## src/rtl/vga_timing_tx.sv

```systemverilog
// vga_timing_tx: pixel-rate timing, sync and blanking with registered DAC outputs.
// Ports: CLOCK_50, rst_n in; pix_x/pix_y/pix_req/frame_start out; pix_rgb in; VGA_* out.
`timescale 1ns/1ps
module vga_timing_tx #(
  parameter int CLK_DIV  = 2,
  parameter int H_ACTIVE = 640,
  parameter int H_FP     = 16,
  parameter int H_SYNC   = 96,
  parameter int H_BP     = 48,
  parameter int V_ACTIVE = 480,
  parameter int V_FP     = 10,
  parameter int V_SYNC   = 2,
  parameter int V_BP     = 33,
  parameter bit SYNC_POL = 1'b0
) (
  input  logic        CLOCK_50,
  input  logic        rst_n,
  output logic [9:0]  pix_x,
  output logic [9:0]  pix_y,
  output logic        pix_req,
  input  logic [23:0] pix_rgb,
  output logic        frame_start,
  output logic        VGA_CLK,
  output logic        VGA_HS,
  output logic        VGA_VS,
  output logic        VGA_BLANK_N,
  output logic        VGA_SYNC_N,
  output logic [7:0]  VGA_R,
  output logic [7:0]  VGA_G,
  output logic [7:0]  VGA_B
);

  localparam int H_TOTAL = H_ACTIVE + H_FP + H_SYNC + H_BP;
  localparam int V_TOTAL = V_ACTIVE + V_FP + V_SYNC + V_BP;
  localparam int DIV_W   = (CLK_DIV > 1) ? $clog2(CLK_DIV) : 1;

  if (H_TOTAL > 1024 || V_TOTAL > 1024) begin : g_bad_total
    $error("vga_timing_tx: H_TOTAL/V_TOTAL exceed 10-bit counters");
  end
  if (CLK_DIV < 1) begin : g_bad_div
    $error("vga_timing_tx: CLK_DIV must be >= 1");
  end

  localparam logic [DIV_W-1:0] DIV_MAX = DIV_W'(CLK_DIV - 1);
  localparam logic [9:0] H_LAST = 10'(H_TOTAL - 1);
  localparam logic [9:0] V_LAST = 10'(V_TOTAL - 1);
  // 11-bit bounds so a window ending exactly at 1024 still compares correctly
  localparam logic [10:0] H_ACT  = 11'(H_ACTIVE);
  localparam logic [10:0] HS_BEG = 11'(H_ACTIVE + H_FP);
  localparam logic [10:0] HS_END = 11'(H_ACTIVE + H_FP + H_SYNC);
  localparam logic [10:0] V_ACT  = 11'(V_ACTIVE);
  localparam logic [10:0] VS_BEG = 11'(V_ACTIVE + V_FP);
  localparam logic [10:0] VS_END = 11'(V_ACTIVE + V_FP + V_SYNC);

  logic [DIV_W-1:0] r_div;
  logic [DIV_W-1:0] w_div_nxt;
  logic             w_tick;
  logic [9:0]       r_h;
  logic [9:0]       r_v;
  logic [10:0]      w_h11;
  logic [10:0]      w_v11;
  logic             w_h_last;
  logic             w_v_last;
  logic             w_req;
  logic             w_hs_on;
  logic             w_vs_on;
  logic             r_hs;
  logic             r_vs;
  logic             r_blank_n;
  logic             r_fs;
  logic [23:0]      r_rgb;

  assign w_tick    = (r_div == DIV_MAX);
  assign w_div_nxt = w_tick ? '0 : r_div + 1'b1;
  assign w_h_last  = (r_h == H_LAST);
  assign w_v_last  = (r_v == V_LAST);
  assign w_h11     = {1'b0, r_h};
  assign w_v11     = {1'b0, r_v};
  assign w_req     = (w_h11 < H_ACT) && (w_v11 < V_ACT);
  assign w_hs_on   = (w_h11 >= HS_BEG) && (w_h11 < HS_END);
  assign w_vs_on   = (w_v11 >= VS_BEG) && (w_v11 < VS_END);

  always_ff @(posedge CLOCK_50 or negedge rst_n) begin
    if (!rst_n) begin
      r_div <= '0;
      r_h   <= '0;
      r_v   <= '0;
    end else begin
      r_div <= w_div_nxt;
      if (w_tick) begin
        r_h <= w_h_last ? '0 : r_h + 10'd1;
        if (w_h_last) begin
          r_v <= w_v_last ? '0 : r_v + 10'd1;
        end
      end
    end
  end

  // Video outputs capture the current coordinate, so they trail it by one pixel.
  always_ff @(posedge CLOCK_50 or negedge rst_n) begin
    if (!rst_n) begin
      r_hs      <= ~SYNC_POL;
      r_vs      <= ~SYNC_POL;
      r_blank_n <= 1'b0;
      r_rgb     <= '0;
      r_fs      <= 1'b0;
    end else begin
      r_fs <= w_tick && w_h_last && w_v_last;
      if (w_tick) begin
        r_blank_n <= w_req;
        r_rgb     <= w_req ? pix_rgb : '0;
        r_hs      <= w_hs_on ? SYNC_POL : ~SYNC_POL;
        r_vs      <= w_vs_on ? SYNC_POL : ~SYNC_POL;
      end
    end
  end

  if (CLK_DIV == 1) begin : g_vclk_pass
    assign VGA_CLK = ~CLOCK_50;
  end else begin : g_vclk_reg
    localparam logic [DIV_W-1:0] DIV_HALF = DIV_W'(CLK_DIV / 2);
    logic r_vclk;
    // Built from the next divider value so the rising edge lands mid-pixel.
    always_ff @(posedge CLOCK_50 or negedge rst_n) begin
      if (!rst_n) begin
        r_vclk <= 1'b0;
      end else begin
        r_vclk <= (w_div_nxt >= DIV_HALF);
      end
    end
    assign VGA_CLK = r_vclk;
  end

  assign pix_x       = r_h;
  assign pix_y       = r_v;
  assign pix_req     = w_req;
  assign frame_start = r_fs;
  assign VGA_HS      = r_hs;
  assign VGA_VS      = r_vs;
  assign VGA_BLANK_N = r_blank_n;
  assign VGA_SYNC_N  = 1'b0;
  assign VGA_R       = r_rgb[23:16];
  assign VGA_G       = r_rgb[15:8];
  assign VGA_B       = r_rgb[7:0];

endmodule
```

## config.mk

```make
export PLATFORM = asap7
export DESIGN_NAME = vga_timing_tx
export DESIGN_NICKNAME = d
export VERILOG_FILES = /design/src/rtl/vga_timing_tx.sv
export SDC_FILE = /design/constraint.sdc
export NUM_CORES = 1
export LEC_CHECK = 0
export ABC_CLOCK_PERIOD_IN_PS = 280
export BUFFER_PORTS_ARGS = -buffer_cell BUFx2_ASAP7_75t_R
export CORE_ASPECT_RATIO = 0.8
export CORE_UTILIZATION = 40
export CORNER = BC
export DETAILED_ROUTE_END_ITERATION = 8
export GPL_TIMING_DRIVEN = 0
export PLACE_DENSITY = 0.64
export SLEW_MARGIN = 25
export SYNTH_ARGS = -nofsm -noshare
export SYNTH_HDL_FRONTEND = slang
export SYNTH_SLANG_ARGS = --single-unit
export TNS_END_PERCENT = 5
```

## constraint.sdc

```tcl
# times in ps, capacitances in fF
create_clock -name CLOCK_50 -period 280 [get_ports CLOCK_50]
set_clock_uncertainty 10 [all_clocks]
set_input_delay 28 -clock CLOCK_50 [delete_from_list [all_inputs] [get_ports CLOCK_50]]
set_output_delay 28 -clock CLOCK_50 [all_outputs]
set_load 5 [all_outputs]
```

==> results of run 1 <==
synthesized netlist by cell type, types with 2 or more instances:
cell,n
AND2x2,5
AND3x1,32
AND5x1,5
AO21x1,28
AOI211x1,2
BUFx2,13
DFFASRHQNx1,49
INVx1,50
NAND2x1,2
NOR2x1,5
NOR3x1,2
OA21x2,3
OAI21x1,2
OR2x2,3
OR3x1,10
OR4x1,11
OR5x1,4
XNOR2x1,2
XNOR2x2,8
power groups by stage:
stage | logic (mW) | registers (mW) | clock network, mW
2_1_floorplan | 0.0348 | 0.198 | 0
3_3_place_gp | 0.0567 | 0.198 | 0
3_5_place_dp | 0.0571 | 0.198 | 0
4_1_cts | 0.0648 | 0.192 | 0.126
5_1_grt | 0.0679 | 0.193 | 0.131
6_report | 0.0649 | 0.192 | 0.122
placed cells by master, fill, tap and decap left out, types with 2 or more instances in the layout:
cell | netlist | layout
AO21x1 | 28 | 28
AND3x1 | 32 | 32
XNOR2x1 | 2 | 2
OA21x2 | 3 | 3
NOR2x1 | 5 | 5
XNOR2x2 | 8 | 8
OR3x1 | 10 | 10
DFFASRHQNx1 | 49 | 49
OR4x1 | 11 | 11
NAND2x1 | 2 | 2
NOR3x1 | 2 | 2
AOI211x1 | 2 | 2
AND2x2 | 5 | 5
OAI21x1 | 2 | 2
TIEHIx1 | 1 | 49
OR2x2 | 3 | 3
AND5x1 | 5 | 5
BUFx2 | 13 | 118
OR5x1 | 4 | 4
INVx1 | 50 | 50
flip-flops by register name, summed over array words and instances (netlist names):
signal and flops:
pix_y 10, pix_x 10, VGA_BLANK_N 1, VGA_CLK 1, VGA_VS 1, r_rgb 24, VGA_HS 1, frame_start 1
worst min path at each step:
stage,start,endpoint,slack (ps),depth (start not counted)
floorplan,rst_n,VGA_HS,-8,0
global placement,VGA_CLK,VGA_CLK,23,0
detailed placement,VGA_CLK,VGA_CLK,24,0
CTS,pix_rgb[21],r_rgb[21],4,4
global route,pix_rgb[14],r_rgb[14],3,4
finish,rst_n,r_rgb[7],0.7,1
metrics by stage:
stage | hold slack [ps] | setup slack [ps] | cell area, um2
after floorplan | -7.79 | 72.5 | 37.4
after global placement | 23.2 | 62.0 | 44.6
after detailed placement | 24.4 | 61.9 | 44.6
after CTS | 4.21 | 20.9 | 47.0
after global routing | 2.90 | 13.5 | 47.0
final | 0.744 | 20.1 | 47.0
logic make-up (layout without fill, tap and decap cells):
family                 after synthesis  after routing
AND/OR/NAND/NOR                     80             80
XOR/XNOR                            11             11
AO/OA/AOI/OAI                       39             39
other                                2             50
buffers and inverters               65            172
flip-flops                          49             49
worst max-delay path: stages (launching register included):
cell	delay, ps
DFFASRHQNx1	59
OR4x1	33
AND3x1	14
BUFx2	20
BUFx2	26
BUFx2	25
cell type report:
class,instances,area [um2]
plain buffers,15,1.18
clock buffers,6,0.437
clock inverters,2,0.175
fillers,471,37.8
inverters,50,2.19
multi-input cells,130,13.3
flip-flops and latches,49,18.6
well taps,60,1.75
tie cells,50,2.19
repair buffers,99,7.22
routing by layer:
layer / vias up / track usage, %
M7: - / 0
M6: 0 / 0
M5: 0 / 1.96
M4: 33 / 2.85
M3: 206 / 14.2
M2: 1550 / 17.6
M1: 1064 / -
==> impl_metrics.ini, run 1 <==
[grt]
grt_pass1_wl_um = 1250
grt_pass1_vias = 2650
overflow = 0
grt_usage_pct = 7.42
grt_max_degree = 50

[routing]
wl_um = 792
top_layer = M5
wl_m4_um = 103
dr_total_vias = 2853
firstDrtPassIters = 3
drt-wirelength-per-cell_um = 1.72
drtIter0Drc = 46
wl_m2_um = 296
ant_nets = 0
vias_per_cell = 6.19
routed-wl-m3_um = 368
drc_errors = 0

[yosys]
ys_seq_elements = 49
synth-main-ff-cell = DFFASRHQNx1
synth-adder-area-share_pct = 0
seq_area_frac_synth_pct = 52.6
yosys.cell_types.count = 29
synth-xor-area-share_pct = 5.08
syn-cell-area_um2 = 35.3
syn_area_per_cell_um2 = 0.144
yosysTopAreaCell = DFFASRHQNx1
synth_top_area_share_pct = 52.6
synth-simple-area-share_pct = 21.5
syn_inst = 246
ys_warn_count = 1
async_reset_ff_share_pct = 100
synth_comb_area_leader = simple AND/OR/NAND/NOR gates
synth_compound_area_share_pct = 11.1
synthTopCellsByArea = DFFASRHQNx1, AND3x1, AO21x1

[worst_setup_path]
worst_r2r_path_depth = 5
critPathMaxFanout = 10
reg2reg_to = pix_y[8]
start_kind = register
worstSetupStartpoint = pix_y[6]
cp.required_ps = 242
worstSetupEndpoint = pix_req
critPathKind = reg2out
regToRegSetupSlack_ps = 54
reg2reg_from = pix_x[0]
arrival_ps = 222
cp-end-kind = output pin

[placed_design]
gp_congestion = 0.539
port-buffer-count = 75
dp_hpwl_um = 579
dp.cells = 429

[sta]
fmax_mhz = 3850
setup_tns_ps = 0
slew_headroom_pct = 46.9
grt_setup_unrepaired = no
setup_viol = 0
slew_viol_final = 0
hold_viol = 0
finalWorstPathRequiredPeriod_ps = 260
final.period_utilization_pct = 92.8
tightest_slew_ps = 170

[power]
power.internal_mw = 0.253
clockPowerShare_pct = 32.3
fin_total_pwr_mw = 0.380
switchingPower_mw = 0.127
power_leakage_nw = 23.6
switching_share_pct = 33.5
ir_worst_vdd_mv = 3.28
power_density_mw_per_mm2 = 8080
comb_power_share_pct = 17.1
seqPwrFrac_pct = 50.6

[worst_hold_path]
worst_hold_path_type = in2async

[cells_and_area]
finish.utilization_pct = 55.4
antennaDiodeCount = 0
nets = 426
area_delta_synth_final_pct = 33.1
drive_above_1_share_pct = 35.9
final_cells = 461

[die]
die_width_um = 12.5
core_um2 = 84.9
die_h_um = 10.4
ios = 77
start_util_pct = 41.6
die-area_um2 = 130
std_cell_rows = 30

[clock_tree]
cts_root_buffer = BUFx2
clk_latency_ps = 42
cts_tree = built
postCtsSetupRepairBufs = 0
clockBufferDepth = 2
post_cts_resized = 0
cts_max_level = 2
clk_pin_slew_ps = 34
ctsHoldBuffers = 24
cts_buffers = 5
clock-sinks = 49

[run_status]
status = completed

[flow_run]
drv_cap = 0
Note: power is estimated with default switching activity, not from simulation.
==> inputs of run 2 (changes only) <==
- ABC_CLOCK_PERIOD_IN_PS: 280 -> 250
- clock period: 280 -> 250 ps (I/O delays scaled with it)
==> impl_metrics.ini, run 2 (synthesis results as in run 1) <==
[sta]
setup_tns_ps = 0
hold_viol = 5
holdWs_ps = -2.18
slew_viol_final = 0
slew_headroom_pct = 46.8
finalWorstPathRequiredPeriod_ps = 236
final.period_utilization_pct = 94.4
setup_viol = 0
tightest_slew_ps = 170
fmax_mhz = 4240
grt_setup_unrepaired = no

[cells_and_area]
top_register = r_rgb
antennaDiodeCount = 0
area_delta_synth_final_pct = 34.3
fillCellCount = 466
layout_common_cells = BUFx2, INVx1, DFFASRHQNx1, TIEHIx1, AND3x1
nets = 431
drive_above_1_share_pct = 36.7
layout_commonest_cell = BUFx2
largest_reg_flops = 24

[clock_tree]
cts_root_buffer = BUFx2
clock-sinks = 49
post_cts_resized = 0
cts_buffers = 5
clockBufferDepth = 2
cts_tree = built
clk_pin_slew_ps = 33
cts_max_level = 2
clk_latency_ps = 42

[worst_setup_path]
cp.required_ps = 215
worst-path-buf-inv = 3
regToRegSetupSlack_ps = 24
reg2reg_from = pix_x[0]
crit_top_cell = BUFx2
critPathKind = reg2out
arrival_ps = 201
critPathMaxStageDelay_ps = 43
start_kind = register
critPathMaxFanout = 17
critPathSlowestCell = DFFASRHQNx1
critPathTopFamily = buffers and inverters
crit_chain = BUFx2 -> AO21x1 -> AND3x1 -> BUFx2 -> BUFx2
reg2reg_to = pix_y[8]
cp-end-kind = output pin
worst_r2r_path_depth = 5

[routing]
drtIter0Drc = 58
routed-wl-m3_um = 372
drc_errors = 0
ant_nets = 0
drt-wirelength-per-cell_um = 1.71
wl_m4_um = 100
wl_um = 796
firstDrtPassIters = 3
vias_per_cell = 6.13
wl_m2_um = 299
dr_total_vias = 2856

[placed_design]
port-buffer-count = 75
gp_congestion = 0.539
dp_hpwl_um = 579

[grt]
grt_pass1_wl_um = 1270
overflow = 0
grt_max_degree = 50
grt_usage_pct = 7.50
grt_pass1_vias = 2684

[die]
die-area_um2 = 130
start_util_pct = 41.6
core_um2 = 84.9
ios = 77
die_h_um = 10.4
die_width_um = 12.5
std_cell_rows = 30

[run_status]
violations = negative hold slack
status = finished, violations left

[flow_run]
drv_cap = 0

[power]
fin_total_pwr_mw = 0.426
ir_worst_vdd_mv = 3.67
power_density_mw_per_mm2 = 8990
power_leakage_nw = 24.2

[worst_hold_path]
worst_hold_path_type = in2async
-- run 2: cell type report --
cell class / count / area, um2 / share of cell area [%]
Timing Repair Buffer: 105 / 7.71 / 16.3
Tie cell: 50 / 2.19 / 4.61
Sequential cell: 49 / 18.6 / 39.2
Multi-Input combinational cell: 130 / 13.3 / 28.0
Clock inverter: 2 / 0.175 / 0.369
Buffer: 14 / 1.11 / 2.34
Inverter: 50 / 2.19 / 4.61
Tap cell: 60 / 1.75 / 3.69
Clock buffer: 6 / 0.437 / 0.922
-- run 2: metal layers --
| layer | global-route usage, % | vias up | share of wire (%) |
|---|---|---|---|
| M1 | - | 1074 | - |
| M2 | 17.7 | 1549 | 38 |
| M3 | 14.4 | 199 | 47 |
| M4 | 2.85 | 34 | 13 |
| M5 | 1.96 | 0 | 3.0 |
| M6 | 0 | 0 | 0 |
| M7 | 0 | - | 0 |
-- run 2: power by group --
group	total, mW	internal [mW]	switching, mW	leakage [nW]
clock network	0.137	0.0386	0.0988	0.391
registers	0.215	0.213	0.00214	5.54
logic	0.0733	0.0316	0.0417	18.2
total	0.426	0.284	0.143	24.2
-- run 2: metrics by stage --
step	utilization [%]	hold WS [ps]	worst slack [ps]	cells	cell area, um2
after floorplan	-	-10.8	42.5	294	37.4
after global placement	52.6	23.2	32.0	429	44.6
after detailed placement	52.6	24.4	31.9	429	44.6
after CTS	55.8	1.21	0.484	465	47.4
after global routing	55.9	0.0781	6.60	466	47.4
final	55.9	-2.18	14.0	466	47.4
-- run 2: timing repair --
action                     in CTS  in global routing
hold buffers                   24                  2
setup endpoints to repair       1                  1
hold endpoints to repair       24                  2
setup buffers                   4                  0
-- run 2: worst max path at each step --
stage	start	to	slack, ps	cells past startpoint
floorplan	pix_x[0]	pix_y[8]	43	5
global placement	pix_x[0]	pix_y[8]	32	5
detailed placement	pix_x[0]	pix_y[8]	32	5
CTS	pix_x[7]	pix_req	0.5	6
global route	pix_x[7]	pix_req	7	5
finish	pix_x[7]	pix_req	14	5
-- run 2: worst reg2reg max path: stages (launching register included) --
cell	delay, ps
DFFASRHQNx1	63
OR4x1	33
BUFx3	19
OR4x1	39
OR5x1	40
XNOR2x1	10
==> inputs of run 3 (changes only) <==
- ABC_AREA: not set -> 1
- ABC_CLOCK_PERIOD_IN_PS: 250 -> 220
- PLACE_DENSITY: 0.64 -> 0.63
- clock period: 250 -> 220 ps (I/O delays scaled with it)
==> impl_metrics.ini, run 3 <==
[sta]
grt_setup_unrepaired = no
tightest_slew_ps = 167
setup_tns_ps = 0
slew_headroom_pct = 47.8
fmax_mhz = 4750
slew_viol_final = 0
holdWs_ps = -0.548
hold_viol = 2
setup_slack_ps = 9.37
finalWorstPathRequiredPeriod_ps = 211
setup_viol = 0
final.period_utilization_pct = 95.7

[yosys]
seq_area_frac_synth_pct = 47.0
ys_warn_count = 1
syn_inst = 275
synth_comb_area_leader = simple AND/OR/NAND/NOR gates
ys_seq_elements = 49
async_reset_ff_share_pct = 100
yosysMostFrequentCell = INVx1
synth-adder-area-share_pct = 0
syn_area_per_cell_um2 = 0.144
synth_compound_area_share_pct = 16.6
synthTopCellsByArea = DFFASRHQNx1, OAI22x1, INVx1
yosys.cell_types.count = 31
synth-simple-area-share_pct = 19.7
synth-main-ff-cell = DFFASRHQNx1
yosysTopAreaCell = DFFASRHQNx1
synth_top_area_share_pct = 47.0
syn-cell-area_um2 = 39.5
synth_commonest_cells = INVx1, DFFASRHQNx1, OAI22x1
synth-xor-area-share_pct = 4.06

[cells_and_area]
largest_reg_flops = 24
layout_commonest_cell = BUFx2
nets = 491
area_delta_synth_final_pct = 37.7
fillCellCount = 530
antennaDiodeCount = 0
final_cells = 530
drive_above_1_share_pct = 42.3
top_register = r_rgb
layout_common_cells = BUFx2, INVx1, DFFASRHQNx1, TIEHIx1, OAI22x1
final_area_um2 = 54.4

[placed_design]
gp_congestion = 0.522
dp.cells = 462
dp_hpwl_um = 573
port-buffer-count = 75
placed_area_um2 = 49.0
place_ws_ps = 20.1

[clock_tree]
cts_buffers = 5
cts_max_level = 2
cts_root_buffer = BUFx4
clock-sinks = 49
clk_latency_ps = 43
clk_pin_slew_ps = 21
clockBufferDepth = 2
cts_tree = built

[die]
core_um2 = 95.6
die_h_um = 10.9
start_util_pct = 41.3
ios = 77
die-area_um2 = 143
die_width_um = 13.1
std_cell_rows = 32

[worst_setup_path]
arrival_ps = 179
critPathMaxFanout = 19
start_kind = register
cp-end-kind = output pin
cp.required_ps = 188
critPathKind = reg2out

[routing]
routed-wl-m3_um = 372
vias_per_cell = 5.53
drt-wirelength-per-cell_um = 1.51
wl_m2_um = 325
wl_m4_um = 64
ant_nets = 0
wl_um = 798
firstDrtPassIters = 3
dr_total_vias = 2930
drtIter0Drc = 39
drc_errors = 0

[run_status]
violations = negative hold slack
status = finished, violations left

[power]
power_leakage_nw = 27.9
ir_worst_vdd_mv = 4.97
power_density_mw_per_mm2 = 10400

[grt]
grt_pass1_wl_um = 1290
grt_pass1_vias = 2820
grt_max_degree = 50
grt_usage_pct = 6.85
overflow = 0

[worst_hold_path]
worst_hold_path_type = in2async

[flow_run]
drv_cap = 0
==> run 3: cell types whose count changed after synthesis, sizes merged, moves of 17 or more <==
cell   previous run  this run
INV              50        79
OAI22             0        24
NOR2              5        22
NAND2             2        25
AND3             32         5
AO21             28         4
==> run 3: logic make-up (layout without fill, tap and decap cells) <==
family / count (synthesis) / after routing
buffers and inverters: 89 / 232
AND/OR/NAND/NOR: 74 / 74
AO/OA/AOI/OAI: 51 / 51
flip-flops: 49 / 49
other: 2 / 50
XOR/XNOR: 10 / 10
==> run 3: repair_timing <==
| action | CTS | global route |
|---|---|---|
| hold buffers | 57 | 3 |
| endpoints found under the setup margin | 1 | 1 |
| endpoints found under the hold margin | 24 | 3 |
| resized for setup | 2 | 0 |
| setup buffers | 0 | 1 |
==> run 3: metrics by stage <==
stage	total power, mW	util [%]
after floorplan	0.294	-
after global placement	0.322	51.2
after detailed placement	0.323	51.2
after CTS	0.572	56.6
after global routing	0.586	56.9
final	0.569	56.9
==> run 3: worst max-delay path, stage by stage, from the launching register on <==
cell and delay [ps]:
DFFASRHQNx1 51, INVx2 19, BUFx4f 29, BUFx2 27
==> run 3: layout make-up <==
class / count / area (um2) / share of cell area [%]
Buffer: 9 / 1.22 / 2.25
Clock buffer: 8 / 1.05 / 1.93
Inverter: 79 / 3.63 / 6.67
Multi-Input combinational cell: 135 / 16.0 / 29.4
Sequential cell: 49 / 18.6 / 34.1
Tap cell: 64 / 1.87 / 3.43
Tie cell: 50 / 2.19 / 4.02
Timing Repair Buffer: 136 / 9.93 / 18.2
==> run 3: path summary, 6_finish.rpt <==
check / from / to / slack [ps] / cells past startpoint
hold / removal: rst_n / pix_y[2] / -0.5 / 1
hold reg to reg: VGA_CLK / VGA_CLK / 26 / 0
setup / recovery: VGA_CLK / VGA_CLK / 9 / 3
min in group CLOCK_50: pix_rgb[18] / r_rgb[18] / 1 / 5
max in group asynchronous: rst_n / VGA_HS / 142 / 1
setup reg to reg: pix_x[0] / pix_x[5] / 20 / 8
==> run 3: per-layer routing <==
layer | up-vias | part of all wire, % | track usage (%)
M2 | 1576 | 41 | 15.9
M7 | - | 0 | 0
M3 | 143 | 47 | 12.8
M1 | 1164 | - | -
M5 | 0 | 4.4 | 2.25
M4 | 47 | 8.0 | 2.70
M6 | 0 | 0 | 0
==> run 3: report_power, final <==
part	switching [mW]	total, mW	internal [mW]	leakage (nW)
Sequential	0.00711	0.249	0.242	5.54
Combinational	0.0500	0.0895	0.0395	21.5
Clock	0.108	0.230	0.122	0.881
Total	0.165	0.569	0.404	27.9
